==> config.mk <==
export PLATFORM = ihp-sg13g2
export DESIGN_NAME = regfile_wb_arbiter_flat
export DESIGN_NICKNAME = d
export VERILOG_FILES = /design/src/rtl/regfile_wb_arbiter_if.sv /design/src/rtl/regfile_wb_arbiter.sv /design/src/flat_wrapper.sv
export SDC_FILE = /design/constraint.sdc
export NUM_CORES = 1
export LEC_CHECK = 0
export ABC_AREA = 1
export BUFFER_PORTS_ARGS = -buffer_cell sg13g2_buf_2
export CAP_MARGIN = 20
export CORE_UTILIZATION = 51
export DETAILED_ROUTE_END_ITERATION = 10
export GPL_TIMING_DRIVEN = 0
export PLACE_DENSITY = 0.86
export SYNTH_ARGS = -nofsm -noshare
export SYNTH_HDL_FRONTEND = slang
export SYNTH_SLANG_ARGS = --single-unit
==> constraint.sdc <==
create_clock -name clk -period 1.44 [get_ports clk]
set_clock_uncertainty 0.05 [all_clocks]
set_input_delay 0.072 -clock clk [delete_from_list [all_inputs] [get_ports clk]]
set_output_delay 0.072 -clock clk [all_outputs]
set_load 0.01 [all_outputs]
==> src/rtl/regfile_wb_arbiter_if.sv <==
// Writeback-side bundle between execute/memory stages, decode and the register-file write ports.
// slave: the arbiter; master: the stage/decode side driving requests.
interface regfile_wb_arbiter_if #(
  parameter int unsigned AW = 5,
  parameter int unsigned DW = 32
) ();
  logic          alu_valid;
  logic          alu_ready;
  logic [AW-1:0] alu_waddr;
  logic [DW-1:0] alu_wdata;
  logic          alu_is_upper;

  logic          mem_valid;
  logic          mem_ready;
  logic [AW-1:0] mem_waddr;
  logic [DW-1:0] mem_wdata;

  logic          link_valid;
  logic [DW-1:0] link_data;

  logic          issue_valid;
  logic [AW-1:0] issue_waddr;
  logic          issue_ready;

  logic [AW-1:0] raddr0;
  logic [AW-1:0] raddr1;
  logic          rs0_busy;
  logic          rs1_busy;
  logic          rs0_fwd_valid;
  logic          rs1_fwd_valid;
  logic [DW-1:0] rs0_fwd_data;
  logic [DW-1:0] rs1_fwd_data;

  logic [AW-1:0] rf_waddr;
  logic [DW-1:0] rf_wdata;
  logic          rf_wren;
  logic          rf_is_upper;
  logic          rf_jal_wren;
  logic [DW-1:0] rf_jal_data;

  modport slave (
    input  alu_valid, alu_waddr, alu_wdata, alu_is_upper,
    input  mem_valid, mem_waddr, mem_wdata,
    input  link_valid, link_data,
    input  issue_valid, issue_waddr,
    input  raddr0, raddr1,
    output alu_ready, mem_ready, issue_ready,
    output rs0_busy, rs1_busy, rs0_fwd_valid, rs1_fwd_valid, rs0_fwd_data, rs1_fwd_data,
    output rf_waddr, rf_wdata, rf_wren, rf_is_upper, rf_jal_wren, rf_jal_data
  );

  modport master (
    output alu_valid, alu_waddr, alu_wdata, alu_is_upper,
    output mem_valid, mem_waddr, mem_wdata,
    output link_valid, link_data,
    output issue_valid, issue_waddr,
    output raddr0, raddr1,
    input  alu_ready, mem_ready, issue_ready,
    input  rs0_busy, rs1_busy, rs0_fwd_valid, rs1_fwd_valid, rs0_fwd_data, rs1_fwd_data,
    input  rf_waddr, rf_wdata, rf_wren, rf_is_upper, rf_jal_wren, rf_jal_data
  );
endinterface

==> src/rtl/regfile_wb_arbiter.sv <==
// Round-robin ALU/load writeback arbiter with JAL link port and load scoreboard for decode stalls.
// Optional macro RF_ARB_BYPASS_EN: forward in-flight writes instead of stalling on them.
module regfile_wb_arbiter #(
  parameter int unsigned AW       = 5,
  parameter int unsigned DW       = 32,
  parameter int unsigned LINK_REG = 31
) (
  input logic                clk,
  input logic                rst,
  regfile_wb_arbiter_if.slave bus
);

  localparam int unsigned   NumRegs  = 1 << AW;
  localparam logic [AW-1:0] LinkAddr = AW'(LINK_REG);

  typedef enum logic {StAluFirst, StMemFirst} prio_e;

  prio_e              prio_q, prio_d;
  logic [NumRegs-1:0] busy_q, busy_d;
  logic               rf_wren_q, rf_wren_d;
  logic [AW-1:0]      rf_waddr_q, rf_waddr_d;
  logic [DW-1:0]      rf_wdata_q, rf_wdata_d;
  logic               rf_is_upper_q, rf_is_upper_d;
  logic               rf_jal_wren_q, rf_jal_wren_d;
  logic [DW-1:0]      rf_jal_data_q, rf_jal_data_d;

  logic          cand_alu, cand_mem, link_block;
  logic [AW-1:0] cand_addr;
  logic          alu_gnt, mem_gnt, issue_ready, issue_go;

  always_comb begin
    cand_alu = 1'b0;
    cand_mem = 1'b0;
    if (bus.alu_valid && bus.mem_valid) begin
      cand_alu = (prio_q == StAluFirst);
      cand_mem = (prio_q == StMemFirst);
    end else begin
      cand_alu = bus.alu_valid;
      cand_mem = bus.mem_valid;
    end
    cand_addr  = cand_alu ? bus.alu_waddr : bus.mem_waddr;
    // The link write owns LINK_REG this cycle; hold off whichever requester targets it.
    link_block = bus.link_valid && (cand_alu || cand_mem) && (cand_addr == LinkAddr);
    alu_gnt    = cand_alu && !link_block && !rst;
    mem_gnt    = cand_mem && !link_block && !rst;
    issue_ready = !rst && !busy_q[bus.issue_waddr];
    issue_go    = bus.issue_valid && issue_ready;
  end

  assign bus.alu_ready   = alu_gnt;
  assign bus.mem_ready   = mem_gnt;
  assign bus.issue_ready = issue_ready;

  always_comb begin
    prio_d = prio_q;
    if (alu_gnt) begin
      prio_d = StMemFirst;
    end else if (mem_gnt) begin
      prio_d = StAluFirst;
    end

    rf_wren_d     = 1'b0;
    rf_waddr_d    = '0;
    rf_wdata_d    = '0;
    rf_is_upper_d = 1'b0;
    // r0 writes finish their handshake but never reach the regfile.
    if (alu_gnt && (bus.alu_waddr != '0)) begin
      rf_wren_d     = 1'b1;
      rf_waddr_d    = bus.alu_waddr;
      rf_wdata_d    = bus.alu_wdata;
      rf_is_upper_d = bus.alu_is_upper;
    end else if (mem_gnt && (bus.mem_waddr != '0)) begin
      rf_wren_d     = 1'b1;
      rf_waddr_d    = bus.mem_waddr;
      rf_wdata_d    = bus.mem_wdata;
    end

    rf_jal_wren_d = bus.link_valid;
    rf_jal_data_d = bus.link_valid ? bus.link_data : '0;

    busy_d = busy_q;
    if (mem_gnt) begin
      busy_d[bus.mem_waddr] = 1'b0;
    end
    // Applied after the clear so a same-register set wins.
    if (issue_go && (bus.issue_waddr != '0)) begin
      busy_d[bus.issue_waddr] = 1'b1;
    end
  end

  always_ff @(posedge clk) begin
    if (rst) begin
      prio_q        <= StAluFirst;
      busy_q        <= '0;
      rf_wren_q     <= 1'b0;
      rf_waddr_q    <= '0;
      rf_wdata_q    <= '0;
      rf_is_upper_q <= 1'b0;
      rf_jal_wren_q <= 1'b0;
      rf_jal_data_q <= '0;
    end else begin
      prio_q        <= prio_d;
      busy_q        <= busy_d;
      rf_wren_q     <= rf_wren_d;
      rf_waddr_q    <= rf_waddr_d;
      rf_wdata_q    <= rf_wdata_d;
      rf_is_upper_q <= rf_is_upper_d;
      rf_jal_wren_q <= rf_jal_wren_d;
      rf_jal_data_q <= rf_jal_data_d;
    end
  end

  assign bus.rf_wren     = rf_wren_q;
  assign bus.rf_waddr    = rf_waddr_q;
  assign bus.rf_wdata    = rf_wdata_q;
  assign bus.rf_is_upper = rf_is_upper_q;
  assign bus.rf_jal_wren = rf_jal_wren_q;
  assign bus.rf_jal_data = rf_jal_data_q;

  logic [AW-1:0] raddr        [2];
  logic          wr_hit       [2];
  logic          jal_hit      [2];
  logic          rs_busy      [2];
  logic          rs_fwd_valid [2];
  logic [DW-1:0] rs_fwd_data  [2];

  assign raddr[0] = bus.raddr0;
  assign raddr[1] = bus.raddr1;

  always_comb begin
    for (int p = 0; p < 2; p++) begin
      wr_hit[p]       = rf_wren_q && (rf_waddr_q == raddr[p]) && (raddr[p] != '0);
      jal_hit[p]      = rf_jal_wren_q && (raddr[p] == LinkAddr) && (raddr[p] != '0);
      rs_busy[p]      = 1'b0;
      rs_fwd_valid[p] = 1'b0;
      rs_fwd_data[p]  = '0;
`ifdef RF_ARB_BYPASS_EN
      rs_busy[p]      = (raddr[p] != '0) && busy_q[raddr[p]];
      rs_fwd_valid[p] = wr_hit[p] || jal_hit[p];
      if (jal_hit[p]) begin
        rs_fwd_data[p] = rf_jal_data_q;
      end else if (wr_hit[p]) begin
        rs_fwd_data[p] = rf_is_upper_q ? (rf_wdata_q << 16) : rf_wdata_q;
      end
`else
      // Without forwarding, a write still in its regfile cycle is not yet readable.
      rs_busy[p] = (raddr[p] != '0) && (busy_q[raddr[p]] || wr_hit[p] || jal_hit[p]);
`endif
    end
  end

  assign bus.rs0_busy      = rs_busy[0];
  assign bus.rs1_busy      = rs_busy[1];
  assign bus.rs0_fwd_valid = rs_fwd_valid[0];
  assign bus.rs1_fwd_valid = rs_fwd_valid[1];
  assign bus.rs0_fwd_data  = rs_fwd_data[0];
  assign bus.rs1_fwd_data  = rs_fwd_data[1];

endmodule
==> src/flat_wrapper.sv <==
// flat-port wrapper written by rule: the top's interface ports become plain ports
module regfile_wb_arbiter_flat 
#(
  parameter int unsigned AW       = 5,
  parameter int unsigned DW       = 32,
  parameter int unsigned LINK_REG = 31
)
  (clk, rst, bus_alu_valid, bus_alu_waddr, bus_alu_wdata, bus_alu_is_upper, bus_mem_valid, bus_mem_waddr, bus_mem_wdata, bus_link_valid, bus_link_data, bus_issue_valid, bus_issue_waddr, bus_raddr0, bus_raddr1, bus_alu_ready, bus_mem_ready, bus_issue_ready, bus_rs0_busy, bus_rs1_busy, bus_rs0_fwd_valid, bus_rs1_fwd_valid, bus_rs0_fwd_data, bus_rs1_fwd_data, bus_rf_waddr, bus_rf_wdata, bus_rf_wren, bus_rf_is_upper, bus_rf_jal_wren, bus_rf_jal_data);
  regfile_wb_arbiter_if #(.AW(AW), .DW(DW)) bus_i ();
  input logic clk;
  input logic rst;
  input wire logic [$bits(bus_i.alu_valid)-1:0] bus_alu_valid;
  input wire logic [$bits(bus_i.alu_waddr)-1:0] bus_alu_waddr;
  input wire logic [$bits(bus_i.alu_wdata)-1:0] bus_alu_wdata;
  input wire logic [$bits(bus_i.alu_is_upper)-1:0] bus_alu_is_upper;
  input wire logic [$bits(bus_i.mem_valid)-1:0] bus_mem_valid;
  input wire logic [$bits(bus_i.mem_waddr)-1:0] bus_mem_waddr;
  input wire logic [$bits(bus_i.mem_wdata)-1:0] bus_mem_wdata;
  input wire logic [$bits(bus_i.link_valid)-1:0] bus_link_valid;
  input wire logic [$bits(bus_i.link_data)-1:0] bus_link_data;
  input wire logic [$bits(bus_i.issue_valid)-1:0] bus_issue_valid;
  input wire logic [$bits(bus_i.issue_waddr)-1:0] bus_issue_waddr;
  input wire logic [$bits(bus_i.raddr0)-1:0] bus_raddr0;
  input wire logic [$bits(bus_i.raddr1)-1:0] bus_raddr1;
  output wire logic [$bits(bus_i.alu_ready)-1:0] bus_alu_ready;
  output wire logic [$bits(bus_i.mem_ready)-1:0] bus_mem_ready;
  output wire logic [$bits(bus_i.issue_ready)-1:0] bus_issue_ready;
  output wire logic [$bits(bus_i.rs0_busy)-1:0] bus_rs0_busy;
  output wire logic [$bits(bus_i.rs1_busy)-1:0] bus_rs1_busy;
  output wire logic [$bits(bus_i.rs0_fwd_valid)-1:0] bus_rs0_fwd_valid;
  output wire logic [$bits(bus_i.rs1_fwd_valid)-1:0] bus_rs1_fwd_valid;
  output wire logic [$bits(bus_i.rs0_fwd_data)-1:0] bus_rs0_fwd_data;
  output wire logic [$bits(bus_i.rs1_fwd_data)-1:0] bus_rs1_fwd_data;
  output wire logic [$bits(bus_i.rf_waddr)-1:0] bus_rf_waddr;
  output wire logic [$bits(bus_i.rf_wdata)-1:0] bus_rf_wdata;
  output wire logic [$bits(bus_i.rf_wren)-1:0] bus_rf_wren;
  output wire logic [$bits(bus_i.rf_is_upper)-1:0] bus_rf_is_upper;
  output wire logic [$bits(bus_i.rf_jal_wren)-1:0] bus_rf_jal_wren;
  output wire logic [$bits(bus_i.rf_jal_data)-1:0] bus_rf_jal_data;
  assign bus_i.alu_valid = bus_alu_valid;
  assign bus_i.alu_waddr = bus_alu_waddr;
  assign bus_i.alu_wdata = bus_alu_wdata;
  assign bus_i.alu_is_upper = bus_alu_is_upper;
  assign bus_i.mem_valid = bus_mem_valid;
  assign bus_i.mem_waddr = bus_mem_waddr;
  assign bus_i.mem_wdata = bus_mem_wdata;
  assign bus_i.link_valid = bus_link_valid;
  assign bus_i.link_data = bus_link_data;
  assign bus_i.issue_valid = bus_issue_valid;
  assign bus_i.issue_waddr = bus_issue_waddr;
  assign bus_i.raddr0 = bus_raddr0;
  assign bus_i.raddr1 = bus_raddr1;
  assign bus_alu_ready = bus_i.alu_ready;
  assign bus_mem_ready = bus_i.mem_ready;
  assign bus_issue_ready = bus_i.issue_ready;
  assign bus_rs0_busy = bus_i.rs0_busy;
  assign bus_rs1_busy = bus_i.rs1_busy;
  assign bus_rs0_fwd_valid = bus_i.rs0_fwd_valid;
  assign bus_rs1_fwd_valid = bus_i.rs1_fwd_valid;
  assign bus_rs0_fwd_data = bus_i.rs0_fwd_data;
  assign bus_rs1_fwd_data = bus_i.rs1_fwd_data;
  assign bus_rf_waddr = bus_i.rf_waddr;
  assign bus_rf_wdata = bus_i.rf_wdata;
  assign bus_rf_wren = bus_i.rf_wren;
  assign bus_rf_is_upper = bus_i.rf_is_upper;
  assign bus_rf_jal_wren = bus_i.rf_jal_wren;
  assign bus_rf_jal_data = bus_i.rf_jal_data;
  regfile_wb_arbiter #(.AW(AW), .DW(DW), .LINK_REG(LINK_REG)) u_core (.clk(clk), .rst(rst), .bus(bus_i));
endmodule
# Word-level counts from Yosys, hierarchy flattened
# Index checks and enable logic that the tools add are counted.
[classes]
n_lt_le_gt_ge = 6
eq_ne = 5
n_mux = 23
bitwise_logic = 6
n_reduce_logical = 40
[ops]
columns = ["cell", "count"]
rows = [
  ["$mux W32", 4],
  ["$and A32 B32 Y32", 1],
  ["$not A32 Y32", 1],
  ["$or A32 B32 Y32", 1],
  ["$reduce_bool A5 Y1", 5],
  ["$logic_and A1 B1 Y1", 24],
  ["$lt A5 B6 Y1 const B", 4],
  ["$bmux W1 S5", 3],
  ["$eq A5 B5 Y1 const B", 3],
  ["$mux W5", 3],
  ["$mux W1", 11],
  ["$demux W1 S5", 2],
  ["$eq A5 B5 Y1", 2],
  ["$ge A5 B1 Y1 const B", 2],
  ["$logic_or A1 B1 Y1", 5],
  ["$reduce_or A2 Y1", 2],
  ["$logic_not A1 Y1", 3],
  ["$not A1 Y1", 3],
  ["$reduce_bool A2 Y1", 1],
]
[totals]
regBits = 105
in_bits = 128
output_inout_bits = 143
elab_cells = 88

# Logic depth before layout (Yosys ltp)
# Gate-level depths: netlist of run 1.
[logic_depth]
depth_word = 11
ltp_mapped = 14
ltp_nobuf = 12

# Least setup slack after synthesis of run 1
# OpenSTA, ideal clock, no wires.
[synth_path]
path_kind = "input to register"
start = "in bus_issue_waddr[0]"
end = "reg u_core.busy_q[16]"
setup_time_ps = 128
t_arrival_ps = 1048
required_ps = 1262
path_slack_ps = 214
path_stages = 14
path_buffers = 3
cell_sequence = "buf_16 > nand2_2 > inv_2 > buf_8 > nand2_2 > nand2_2 > nor2_2 > nor2b_1 > nor2_2 > nand3_1 > nor3_2 > buf_8 > nand3_1 > a21oi_2"
[synth_between]
elab_chain_cells = 7
word_cells_on_any_way = 14
classes_between = "2 x order compare; 5 x mux; 1 x bitwise; 6 x reduce/logical"
[synth_lines]
columns = ["element", "line", "text"]
rows = [
  ["from (decl)", "flat_wrapper.sv:22", "input wire logic [$bits(bus_i.issue_waddr)-1:0] bus_issue_waddr;"],
  ["parallel branches: the longest is 6 deep, another holds $lt A5 B6 Y1", "--", ""],
  ["$mux W32 *", "regfile_wb_arbiter.sv:86", "if (issue_go && (bus.issue_waddr != '0)) begin"],
  ["to (signal assigned)", "regfile_wb_arbiter.sv:103", "busy_q <= busy_d;"],
  ["to (decl)", "regfile_wb_arbiter.sv:19", "logic [NumRegs-1:0] busy_q, busy_d;"],
]
# Mark *: on every way between the ends. The select of a mux whose other input is x is not followed.
# A chain may end at the register's enable or synchronous reset.

# Worst setup path in the final report of run 1
[layout_path]
start = "reg u_core.prio_q"
end = "reg u_core.rf_wdata_q[9], in the netlist u_core.bus.rf_wdata[9]"
[layout_between]
elab_chain_cells = 11
word_cells_on_any_way = 17
classes_between = "1 x eq/ne; 5 x mux; 1 x bitwise; 10 x reduce/logical"
[layout_lines]
columns = ["element", "line", "text"]
rows = [
  ["from (decl)", "regfile_wb_arbiter.sv:18", "prio_e prio_q, prio_d;"],
  ["from (signal assigned)", "regfile_wb_arbiter.sv:93", "prio_q <= StAluFirst;"],
  ["from (signal assigned)", "regfile_wb_arbiter.sv:102", "prio_q <= prio_d;"],
  ["$not A1 Y1", "regfile_wb_arbiter.sv:35", "cand_alu = (prio_q == StAluFirst);"],
  ["$mux W1", "regfile_wb_arbiter.sv:34", "if (bus.alu_valid && bus.mem_valid) begin"],
  ["$mux W5 or $logic_or A1 B1 Y1 (tied branches)", "regfile_wb_arbiter.sv:41, regfile_wb_arbiter.sv:43", ""],
  ["$eq A5 B5 Y1 or $logic_and A1 B1 Y1 (tied branches)", "regfile_wb_arbiter.sv:43", "link_block = bus.link_valid && (cand_alu || cand_mem) && (cand_addr == LinkAddr);"],
  ["$logic_and A1 B1 Y1", "regfile_wb_arbiter.sv:43", ""],
  ["$logic_not A1 Y1", "regfile_wb_arbiter.sv:44, regfile_wb_arbiter.sv:45", ""],
  ["$logic_and A1 B1 Y1 (2 in a row)", "regfile_wb_arbiter.sv:45", "mem_gnt = cand_mem && !link_block && !rst;"],
  ["$logic_and A1 B1 Y1", "regfile_wb_arbiter.sv:72", "end else if (mem_gnt && (bus.mem_waddr != '0)) begin"],
  ["$mux W32", "regfile_wb_arbiter.sv:72", ""],
  ["$mux W32 *", "regfile_wb_arbiter.sv:67", "if (alu_gnt && (bus.alu_waddr != '0)) begin"],
  ["to (signal assigned)", "regfile_wb_arbiter.sv:106", "rf_wdata_q <= rf_wdata_d;"],
  ["to (decl)", "regfile_wb_arbiter.sv:22", "logic [DW-1:0] rf_wdata_q, rf_wdata_d;"],
]
# Mark *: on every way between the ends. The rest lies on a longest branch, timed or not.

==> results of run 1 <==
-- state kept, by name, indices dropped and copies added, names as in the netlist --
| name | flops |
|---|---|
| u_core.bus.rf_wren | 1 |
| u_core.bus.rf_jal_data | 32 |
| u_core.bus.rf_jal_wren | 1 |
| u_core.bus.rf_wdata | 32 |
| u_core.bus.rf_waddr | 5 |
| u_core.prio_q | 1 |
| u_core.busy_q | 32 |
| u_core.bus.rf_is_upper | 1 |
-- cells by family after synthesis --
family,synth area share [%]
buffers and inverters,13.9
AOI/OAI and AO/OA,13.6
DFF,46.9
and+or+nand+nor,24.6
xor gates and xnor gates,0.926
other,0.132
-- routing by layer --
metal / GRT usage [%] / routed length, um / vias up
Metal1: - / - / 3454
Metal2: 44.0 / 22300 / 3707
Metal3: 21.0 / 15900 / 797
Metal4: 3.71 / 7240 / 11
Metal5: 0 / 82 / -
-- area by class of cell --
class	instances	area, um^2	area share, %
Timing Repair Buffer	379	4520	25.5
Clock inverter	7	38.1	0.215
Inverter	89	524	2.96
Clock buffer	17	749	4.23
Tie cell	171	1240	7.01
Sequential cell	105	5180	29.3
Multi-Input combinational cell	467	4380	24.7
Buffer	101	1070	6.06
-- metrics by stage --
stage	setup slack, ps	hold WS, ps	instances
final	-126	62.5	1336
after CTS	0.481	12.5	1304
after global placement	-90.3	175	1132
after detailed placement	-714	175	1162
after floorplan	214	112	934
after global routing	-178	65.5	1336
-- cells in the mapped netlist (4+ instances only) --
cell type,count
nand2_1,118
dfrbpq_1,105
inv_1,84
buf_1,82
nand3_1,81
o21ai_1,63
nor2b_1,45
a21oi_1,33
a21oi_2,30
nor2_1,23
nor3_1,14
buf_8,10
nand2_2,10
nor2_2,10
a22oi_1,8
a21o_1,7
nand2b_1,7
xnor2_1,5
buf_2,4
buf_4,4
inv_2,4
nand4_1,4
-- power by group through the flow --
| stage | Combinational, mW | Clock [mW] | Sequential [mW] |
|---|---|---|---|
| after global placement | 0.717 | 0 | 4.15 |
| after detailed placement | 0.750 | 0 | 4.15 |
| final | 1.17 | 2.70 | 4.14 |
| after CTS | 0.970 | 2.60 | 4.12 |
| after floorplan | 0.398 | 0 | 4.17 |
| after global routing | 1.23 | 2.78 | 4.14 |
-- worst max-delay path by stage --
stage / end / depth (start not counted) / from / slack (ps)
after floorplan: u_core.busy_q[16] / 14 / bus_issue_waddr[0] / 210
after global placement: u_core.busy_q[2] / 13 / bus_issue_waddr[1] / -90
after detailed placement: u_core.busy_q[18] / 15 / bus_issue_waddr[1] / -710
final: u_core.bus.rf_wdata[9] / 13 / u_core.prio_q / -130
after CTS: bus_rs1_busy / 12 / bus_raddr1[0] / 0.5
after global routing: u_core.bus.rf_wdata[9] / 13 / u_core.prio_q / -180
-- worst register-to-register path: cells and delay by family (launching register included) --
kind	cells	stage delay [ps]
AO/OA/AOI/OAI	1	170
buffers and inverters	5	410
flip-flops	1	210
AND/OR/NAND/NOR	7	550
-- repair_timing --
item,in CTS,in global routing
endpoints found under the hold margin,72,0
pin swaps,6,35
setup buffers,7,33
gates resized for setup,36,77
endpoints found under the setup margin,44,68
hold buffers,111,0
cloned,0,0
==> impl_metrics.toml, run 1 <==
[run_status]
outcome = "complete, but fails checks"
violations = "fanout limit, setup timing"

[clock_network]
cts_tree = "done"
clk_latency_ps = 310
clock_tree.root_cell = "buf_8"
cts_inserted_buffers = 17
clk_pin_slew_worst_paths_ps = 30
cts_htree_levels = 4
cts.sinks = 105
clockBufferDepth = 2

[critical_path]
path_max_fanout = 5
critical-path-slowest-cell = "dfrbpq_2"
crit_chain = "nor2_2 -> nor2b_2 -> nand3_1 -> nand2_2 -> nand2_1 -> nand3_1 -> buf_8 -> inv_8 -> nand2_2 -> buf_4 -> buf_8 -> buf_16 -> o21ai_1"
cp.buffers_inverters = 5
crit_required_ps = 1520
slowest_delay_ps = 210
reg2reg_to = "u_core.bus.rf_wdata[9]"
setup.worst_path.start_class = "flip-flop"
r2r_slack_ps = -130
worstPathArrival_ps = 1650
worstSetupPathType = "reg2reg"
cpLargestDelayFamily = "simple AND/OR/NAND/NOR gates"
worstSetupEndpointType = "flip-flop"
r2r-start = "u_core.prio_q"
rr_worst_depth = 13

[final_layout]
mostFrequentLayoutCells = "buf_2, buf_1, dlygate4sd3_1, nand2_1, tiehi"
antenna_cells = 0
final_core_util_pct = 84.2
fill_cells = 679
layout.nets = 1459
syn_to_final_growth_pct = 61.4
final_area_mm2 = 0.0177
final_common_cell = "buf_2"
drive_gt1_share_pct = 27.4

[pwr]
power_frac_clock_pct = 33.7
comb_power_share_pct = 14.6
power_mw = 8.00
switching_share_pct = 20.7
p_sw_mw = 1.66
p_per_area_mw_per_mm2 = 452
vdd_ir_drop_max_mv = 9.18
power.share.sequential_pct = 51.7
p_leak_nw = 395
p_int_mw = 6.34

[place]
port-buffer-count = 198
dp_hpwl_mm = 24.9
place.gp.congestion = 0.620
place_area_mm2 = 0.0142

[route]
wl_per_cell_um = 34.0
via_per_inst = 5.96
drc = 0
drtIter0Drc = 1059
wl_mm = 45.5
vias = 7969
ant_nets = 0
first_pass_iters = 4

[yosys]
yosysWarnings = 1
synthFlopType = "dfrbpq_1"
syn_inst = 765
avgSynthCellArea_um2 = 14.3
ys_seq_area_share_pct = 46.9
ys_types = 31
synth_top_area_share_pct = 46.9
syn_area_mm2 = 0.0110
synth_area_leaders = "dfrbpq_1, nand2_1, nand3_1"
ys_ff_latch = 105
yosys.area.top_type = "dfrbpq_1"

[floorplan]
die_w_um = 182
io_pins = 271
rows = 38
taps = 0
dieArea_mm2 = 0.0330
core-area_mm2 = 0.0210
start_util_pct = 52.2
die_h_um = 182

[run]
maxCapViolCount = 0

[sta]
hold_viol_final = 0
tightest_slew_ps = 485
setup_slack_ps = -126
timing.fmax_mhz = 639
fin_crit_ps = 1570
drv_fanout = 1
fin_crit_sh_pct = 109
relSlewSlack_pct = 80.7
setup_tns_ps = -2340
setup_violations = 52
rsz0062_at_grt = "yes"
slew_violations = 0

[global_routing]
antenna_found_initial = 0
grt_util_all_layers_pct = 16.4
grt-ovfl-total = 0
grt_pass1_wl_mm = 58.6
first_global_vias = 7055
grt_max_degree = 17

[hold_path]
hold_end = "u_core.busy_q[5]"
hp-start = "bus_issue_waddr[4]"
whs_path_depth = 4
min_path_type = "in2reg"
(Power assumes the default switching activity.)
==> run 2, diff against run 1 <==
--- a/config.mk
+++ b/config.mk
@@ -9,6 +9,7 @@
 export BUFFER_PORTS_ARGS = -buffer_cell sg13g2_buf_2
 export CAP_MARGIN = 20
 export CORE_UTILIZATION = 51
+export CTS_BUF_LIST = sg13g2_buf_8
 export DETAILED_ROUTE_END_ITERATION = 10
 export GPL_TIMING_DRIVEN = 0
 export PLACE_DENSITY = 0.86
==> impl_metrics.toml, run 2 (synthesis results as in run 1) <==
[run_status]
outcome = "complete, but fails checks"
violations = "fanout limit, setup timing"

[final_layout]
antenna_cells = 0
final_core_util_pct = 82.1
syn_to_final_growth_pct = 57.3
mostFrequentLayoutCells = "buf_2, buf_1, nand2_1, tiehi, dlygate4sd3_1"
multi_input_area_mm2 = 0.00439
final_area_mm2 = 0.0173
final_common_cell = "buf_2"
drive_gt1_share_pct = 27.6
seqCellArea_mm2 = 0.00518
layout.nets = 1457
fin_cells = 1334
fill_cells = 721

[floorplan]
dieArea_mm2 = 0.0330
start_util_pct = 52.2
die_h_um = 182
core-area_mm2 = 0.0210
rows = 38
taps = 0
io_pins = 271
die_w_um = 182

[route]
drtIter0Drc = 1137
drc = 0
vias = 7769
ant_nets = 0
first_pass_iters = 5
via_per_inst = 5.82
wl_mm = 42.7
wl_per_cell_um = 32.0

[global_routing]
grt_max_degree = 17
grt_util_all_layers_pct = 15.8
grt-ovfl-total = 0
first_global_vias = 6928
grt_pass1_wl_mm = 56.7
antenna_found_initial = 0

[run]
maxCapViolCount = 0

[pwr]
p_sw_mw = 1.48
power_frac_clock_pct = 24.8
vdd_ir_drop_max_mv = 12.9
p_per_area_mw_per_mm2 = 405
power_mw = 7.00
comb_power_share_pct = 16.2
p_leak_nw = 409
p_int_mw = 5.52
power.share.sequential_pct = 59.0
switching_share_pct = 21.1

[critical_path]
setup.worst_path.start_class = "flip-flop"
slowest_delay_ps = 210
worstSetupEndpointType = "flip-flop"
crit_required_ps = 1460
critical-path-slowest-cell = "dfrbpq_2"
path_max_fanout = 8
crit_chain = "a21oi_2 -> nand3b_1 -> nand2_2 -> nand2_1 -> nand3_1 -> inv_2 -> nand2_2 -> buf_2 -> buf_2 -> o21ai_1"
worstPathArrival_ps = 1520
worstSetupPathType = "reg2reg"

[place]
dp_cells = 1162
place_area_mm2 = 0.0142
place.gp.congestion = 0.620
dpl_worst_slack_ps = -714
port-buffer-count = 198
dp_hpwl_mm = 24.9

[sta]
fin_crit_sh_pct = 104
setup_violations = 4
relSlewSlack_pct = 80.3
fin_crit_ps = 1490
drv_fanout = 1
tightest_slew_ps = 494
setup_tns_ps = -93.1
rsz0062_at_grt = "yes"
slew_violations = 0
setup_slack_ps = -51.2
hold_viol_final = 0
holdWs_ps = 32.8
timing.fmax_mhz = 671

[clock_network]
clockBufferDepth = 2
cts_tree = "done"
cts_inserted_buffers = 17
clock_tree.root_cell = "buf_8"
clk_latency_ps = 230
cts.sinks = 105
clk_pin_slew_worst_paths_ps = 40
cts_htree_levels = 4

[hold_path]
min_path_type = "in2reg"
[run 2: worst max-delay path: cells and delay by family, from the launching register on]
kind            cells  cell delay (ps)
compound gates      2              270
simple gates        5              450
buf+inv             3              340
flops               1              210
[run 2: area by class of cell]
type | instances | share of cell area (%)
Clock buffer | 17 | 2.32
Sequential cell | 105 | 30.0
Tie cell | 171 | 7.19
Buffer | 101 | 6.15
Timing Repair Buffer | 377 | 25.6
Inverter | 89 | 3.04
Clock inverter | 7 | 0.221
Multi-Input combinational cell | 467 | 25.5
[run 2: power groups by stage]
stage	logic, mW	registers (mW)	clock network, mW
after detailed placement	0.750	4.15	0
after CTS	0.953	4.11	1.65
after global routing	1.20	4.13	1.83
after global placement	0.717	4.15	0
after floorplan	0.398	4.17	0
final	1.14	4.13	1.73
[run 2: worst paths after layout]
kind	from	end	slack [ps]	cells after the start
worst min register to register	u_core.busy_q[27]	u_core.busy_q[27]	280	2
worst max-delay path	u_core.prio_q	u_core.bus.rf_wdata[29]	-50	10
worst min-delay path	bus_alu_waddr[4]	u_core.bus.rf_waddr[4]	30	3
worst max register to register	u_core.prio_q	u_core.bus.rf_wdata[29]	-50	10
[run 2: per-layer routing]
layer | wire [um] | part of all wire [%] | up-vias | global-route usage (%)
Metal1 | - | - | 3443 | -
Metal2 | 20800 | 49 | 3573 | 42.3
Metal3 | 15500 | 36 | 736 | 20.8
Metal4 | 6370 | 15 | 17 | 2.83
Metal5 | 126 | 0.29 | - | 0.0212
[run 2: what timing repair did]
action,CTS,global route
setup buffers,5,42
endpoints found under the setup margin,50,66
resized for setup,30,85
hold buffers,104,0
pin swaps,4,43
hold endpoints to repair,71,0
==> run 3, diff against run 2 <==
--- a/config.mk
+++ b/config.mk
@@ -8,11 +8,13 @@
 export ABC_AREA = 1
 export BUFFER_PORTS_ARGS = -buffer_cell sg13g2_buf_2
 export CAP_MARGIN = 20
+export CORE_MARGIN = 17
 export CORE_UTILIZATION = 51
 export CTS_BUF_LIST = sg13g2_buf_8
 export DETAILED_ROUTE_END_ITERATION = 10
 export GPL_TIMING_DRIVEN = 0
-export PLACE_DENSITY = 0.86
+export PLACE_DENSITY = 0.9
+export RECOVER_POWER = 50
 export SYNTH_ARGS = -nofsm -noshare
 export SYNTH_HDL_FRONTEND = slang
 export SYNTH_SLANG_ARGS = --single-unit
==> impl_metrics.toml, run 3 (synthesis results as in run 1) <==
[sta]
drv_fanout = 1
fin_crit_ps = 1600
relSlewSlack_pct = 80.6
slew_violations = 0
hold_viol_final = 0
fin_crit_sh_pct = 111
setup_slack_ps = -157
tightest_slew_ps = 486
rsz0062_at_grt = "yes"
holdWs_ps = 56.5
setup_violations = 61
timing.fmax_mhz = 626
setup_tns_ps = -4350

[final_layout]
drive_gt1_share_pct = 22.5
syn_to_final_growth_pct = 59.0
fin_cells = 1340
mostFrequentLayoutCells = "buf_1, buf_2, nand2_1, tiehi, dlygate4sd3_1"
final_common_cell = "buf_1"
antenna_cells = 0
fill_cells = 702
layout.nets = 1463

[route]
drc = 0
via_per_inst = 6.02
vias = 8071
wl_mm = 44.2
ant_nets = 0
first_pass_iters = 5
drtIter0Drc = 1063
wl_per_cell_um = 33.0

[clock_network]
clock_tree.root_cell = "buf_8"
cts.sinks = 105
cts_inserted_buffers = 17
clk_latency_ps = 230
clk_pin_slew_worst_paths_ps = 40
cts_htree_levels = 4
cts_tree = "done"
clockBufferDepth = 2

[global_routing]
first_global_vias = 7099
grt_util_all_layers_pct = 15.6
grt_max_degree = 17
antenna_found_initial = 0
grt_pass1_wl_mm = 56.0
grt-ovfl-total = 0

[place]
port-buffer-count = 198
place.gp.congestion = 0.588
dp_cells = 1162
dp_hpwl_mm = 23.8

[hold_path]
min_path_type = "in2reg"
whs_path_depth = 3

[floorplan]
die_w_um = 181
start_util_pct = 52.2
io_pins = 271
core-area_mm2 = 0.0210
rows = 38
dieArea_mm2 = 0.0326
die_h_um = 181
taps = 0

[pwr]
p_per_area_mw_per_mm2 = 401
vdd_ir_drop_max_mv = 5.41
power_mw = 7.00
p_leak_nw = 402

[critical_path]
reg2reg_to = "u_core.busy_q[17]"
crit_end = "u_core.busy_q[17]"
crit_required_ps = 1500
worstSetupPathType = "reg2reg"
critical_path.startpoint = "u_core.prio_q"
setup.worst_path.start_class = "flip-flop"
worstPathArrival_ps = 1660
r2r_slack_ps = -160
path_max_fanout = 8
worstSetupEndpointType = "flip-flop"
r2r-start = "u_core.prio_q"
rr_worst_depth = 12

[run]
maxCapViolCount = 0

[run_status]
outcome = "complete, but fails checks"
violations = "fanout limit, setup timing"
==> run 3: final cells by class <==
| class | count | area [um^2] | area share [%] |
|---|---|---|---|
| Buffer | 102 | 1160 | 6.62 |
| Multi-Input combinational cell | 467 | 4420 | 25.3 |
| Timing Repair Buffer | 382 | 4500 | 25.8 |
| Tie cell | 171 | 1240 | 7.11 |
| Inverter | 89 | 528 | 3.03 |
| Clock inverter | 7 | 38.1 | 0.218 |
| Sequential cell | 105 | 5170 | 29.6 |
| Clock buffer | 17 | 401 | 2.30 |
==> run 3: what timing repair did <==
| action | in CTS | in global routing |
|---|---|---|
| hold buffers | 104 | 0 |
| endpoints found under the hold margin | 70 | 0 |
| resized for setup | 35 | 100 |
| setup buffers | 8 | 46 |
| endpoints found under the setup margin | 61 | 67 |
| pin swaps | 7 | 43 |
==> run 3: how the worst min path moves through the flow <==
| stage | startpoint | to | slack, ps |
|---|---|---|---|
| finish | bus_mem_waddr[0] | u_core.bus.rf_waddr[0] | 60 |
| floorplan | bus_alu_is_upper | u_core.bus.rf_is_upper | 110 |
| global route | bus_alu_waddr[3] | u_core.bus.rf_waddr[3] | 50 |
| detailed placement | bus_link_data[27] | u_core.bus.rf_jal_data[27] | 180 |
| CTS | bus_mem_waddr[0] | u_core.bus.rf_waddr[0] | 20 |
| global placement | bus_link_data[12] | u_core.bus.rf_jal_data[12] | 180 |
==> run 3: critical path, stage by stage (launching register included) <==
cell and delay [ps]:
dfrbpq_2 210, a21oi_2 90, nand3b_1 80, nand2_2 90
nand2_2 40, nand3_1 160, buf_8 140, buf_16 80
nor2_2 170, buf_1 140, nand3_1 90, nand2_1 80
a21oi_2 50
==> run 3: per-stage QoR <==
step                      utilization, %  worst slack [ps]  area (um^2)
after global placement              66.6             -88.6        14000
after detailed placement            67.6              -714        14200
final                               83.0              -157        17500
after CTS                           78.8              1.47        16600
after global routing                83.0              -180        17500
after floorplan                        -               214        12200
==> run 3: routing by layer <==
metal / vias to the layer above / wire [um] / track usage (%)
Metal5: - / 76 / 0
Metal4: 24 / 7960 / 4.72
Metal3: 880 / 15200 / 19.1
Metal2: 3708 / 21000 / 42.1
Metal1: 3459 / - / -
==> run 3: power by group <==
group	switching, mW	internal [mW]
logic	0.595	0.579
clock network	0.826	0.879
registers	0.0386	4.08
total	1.46	5.54
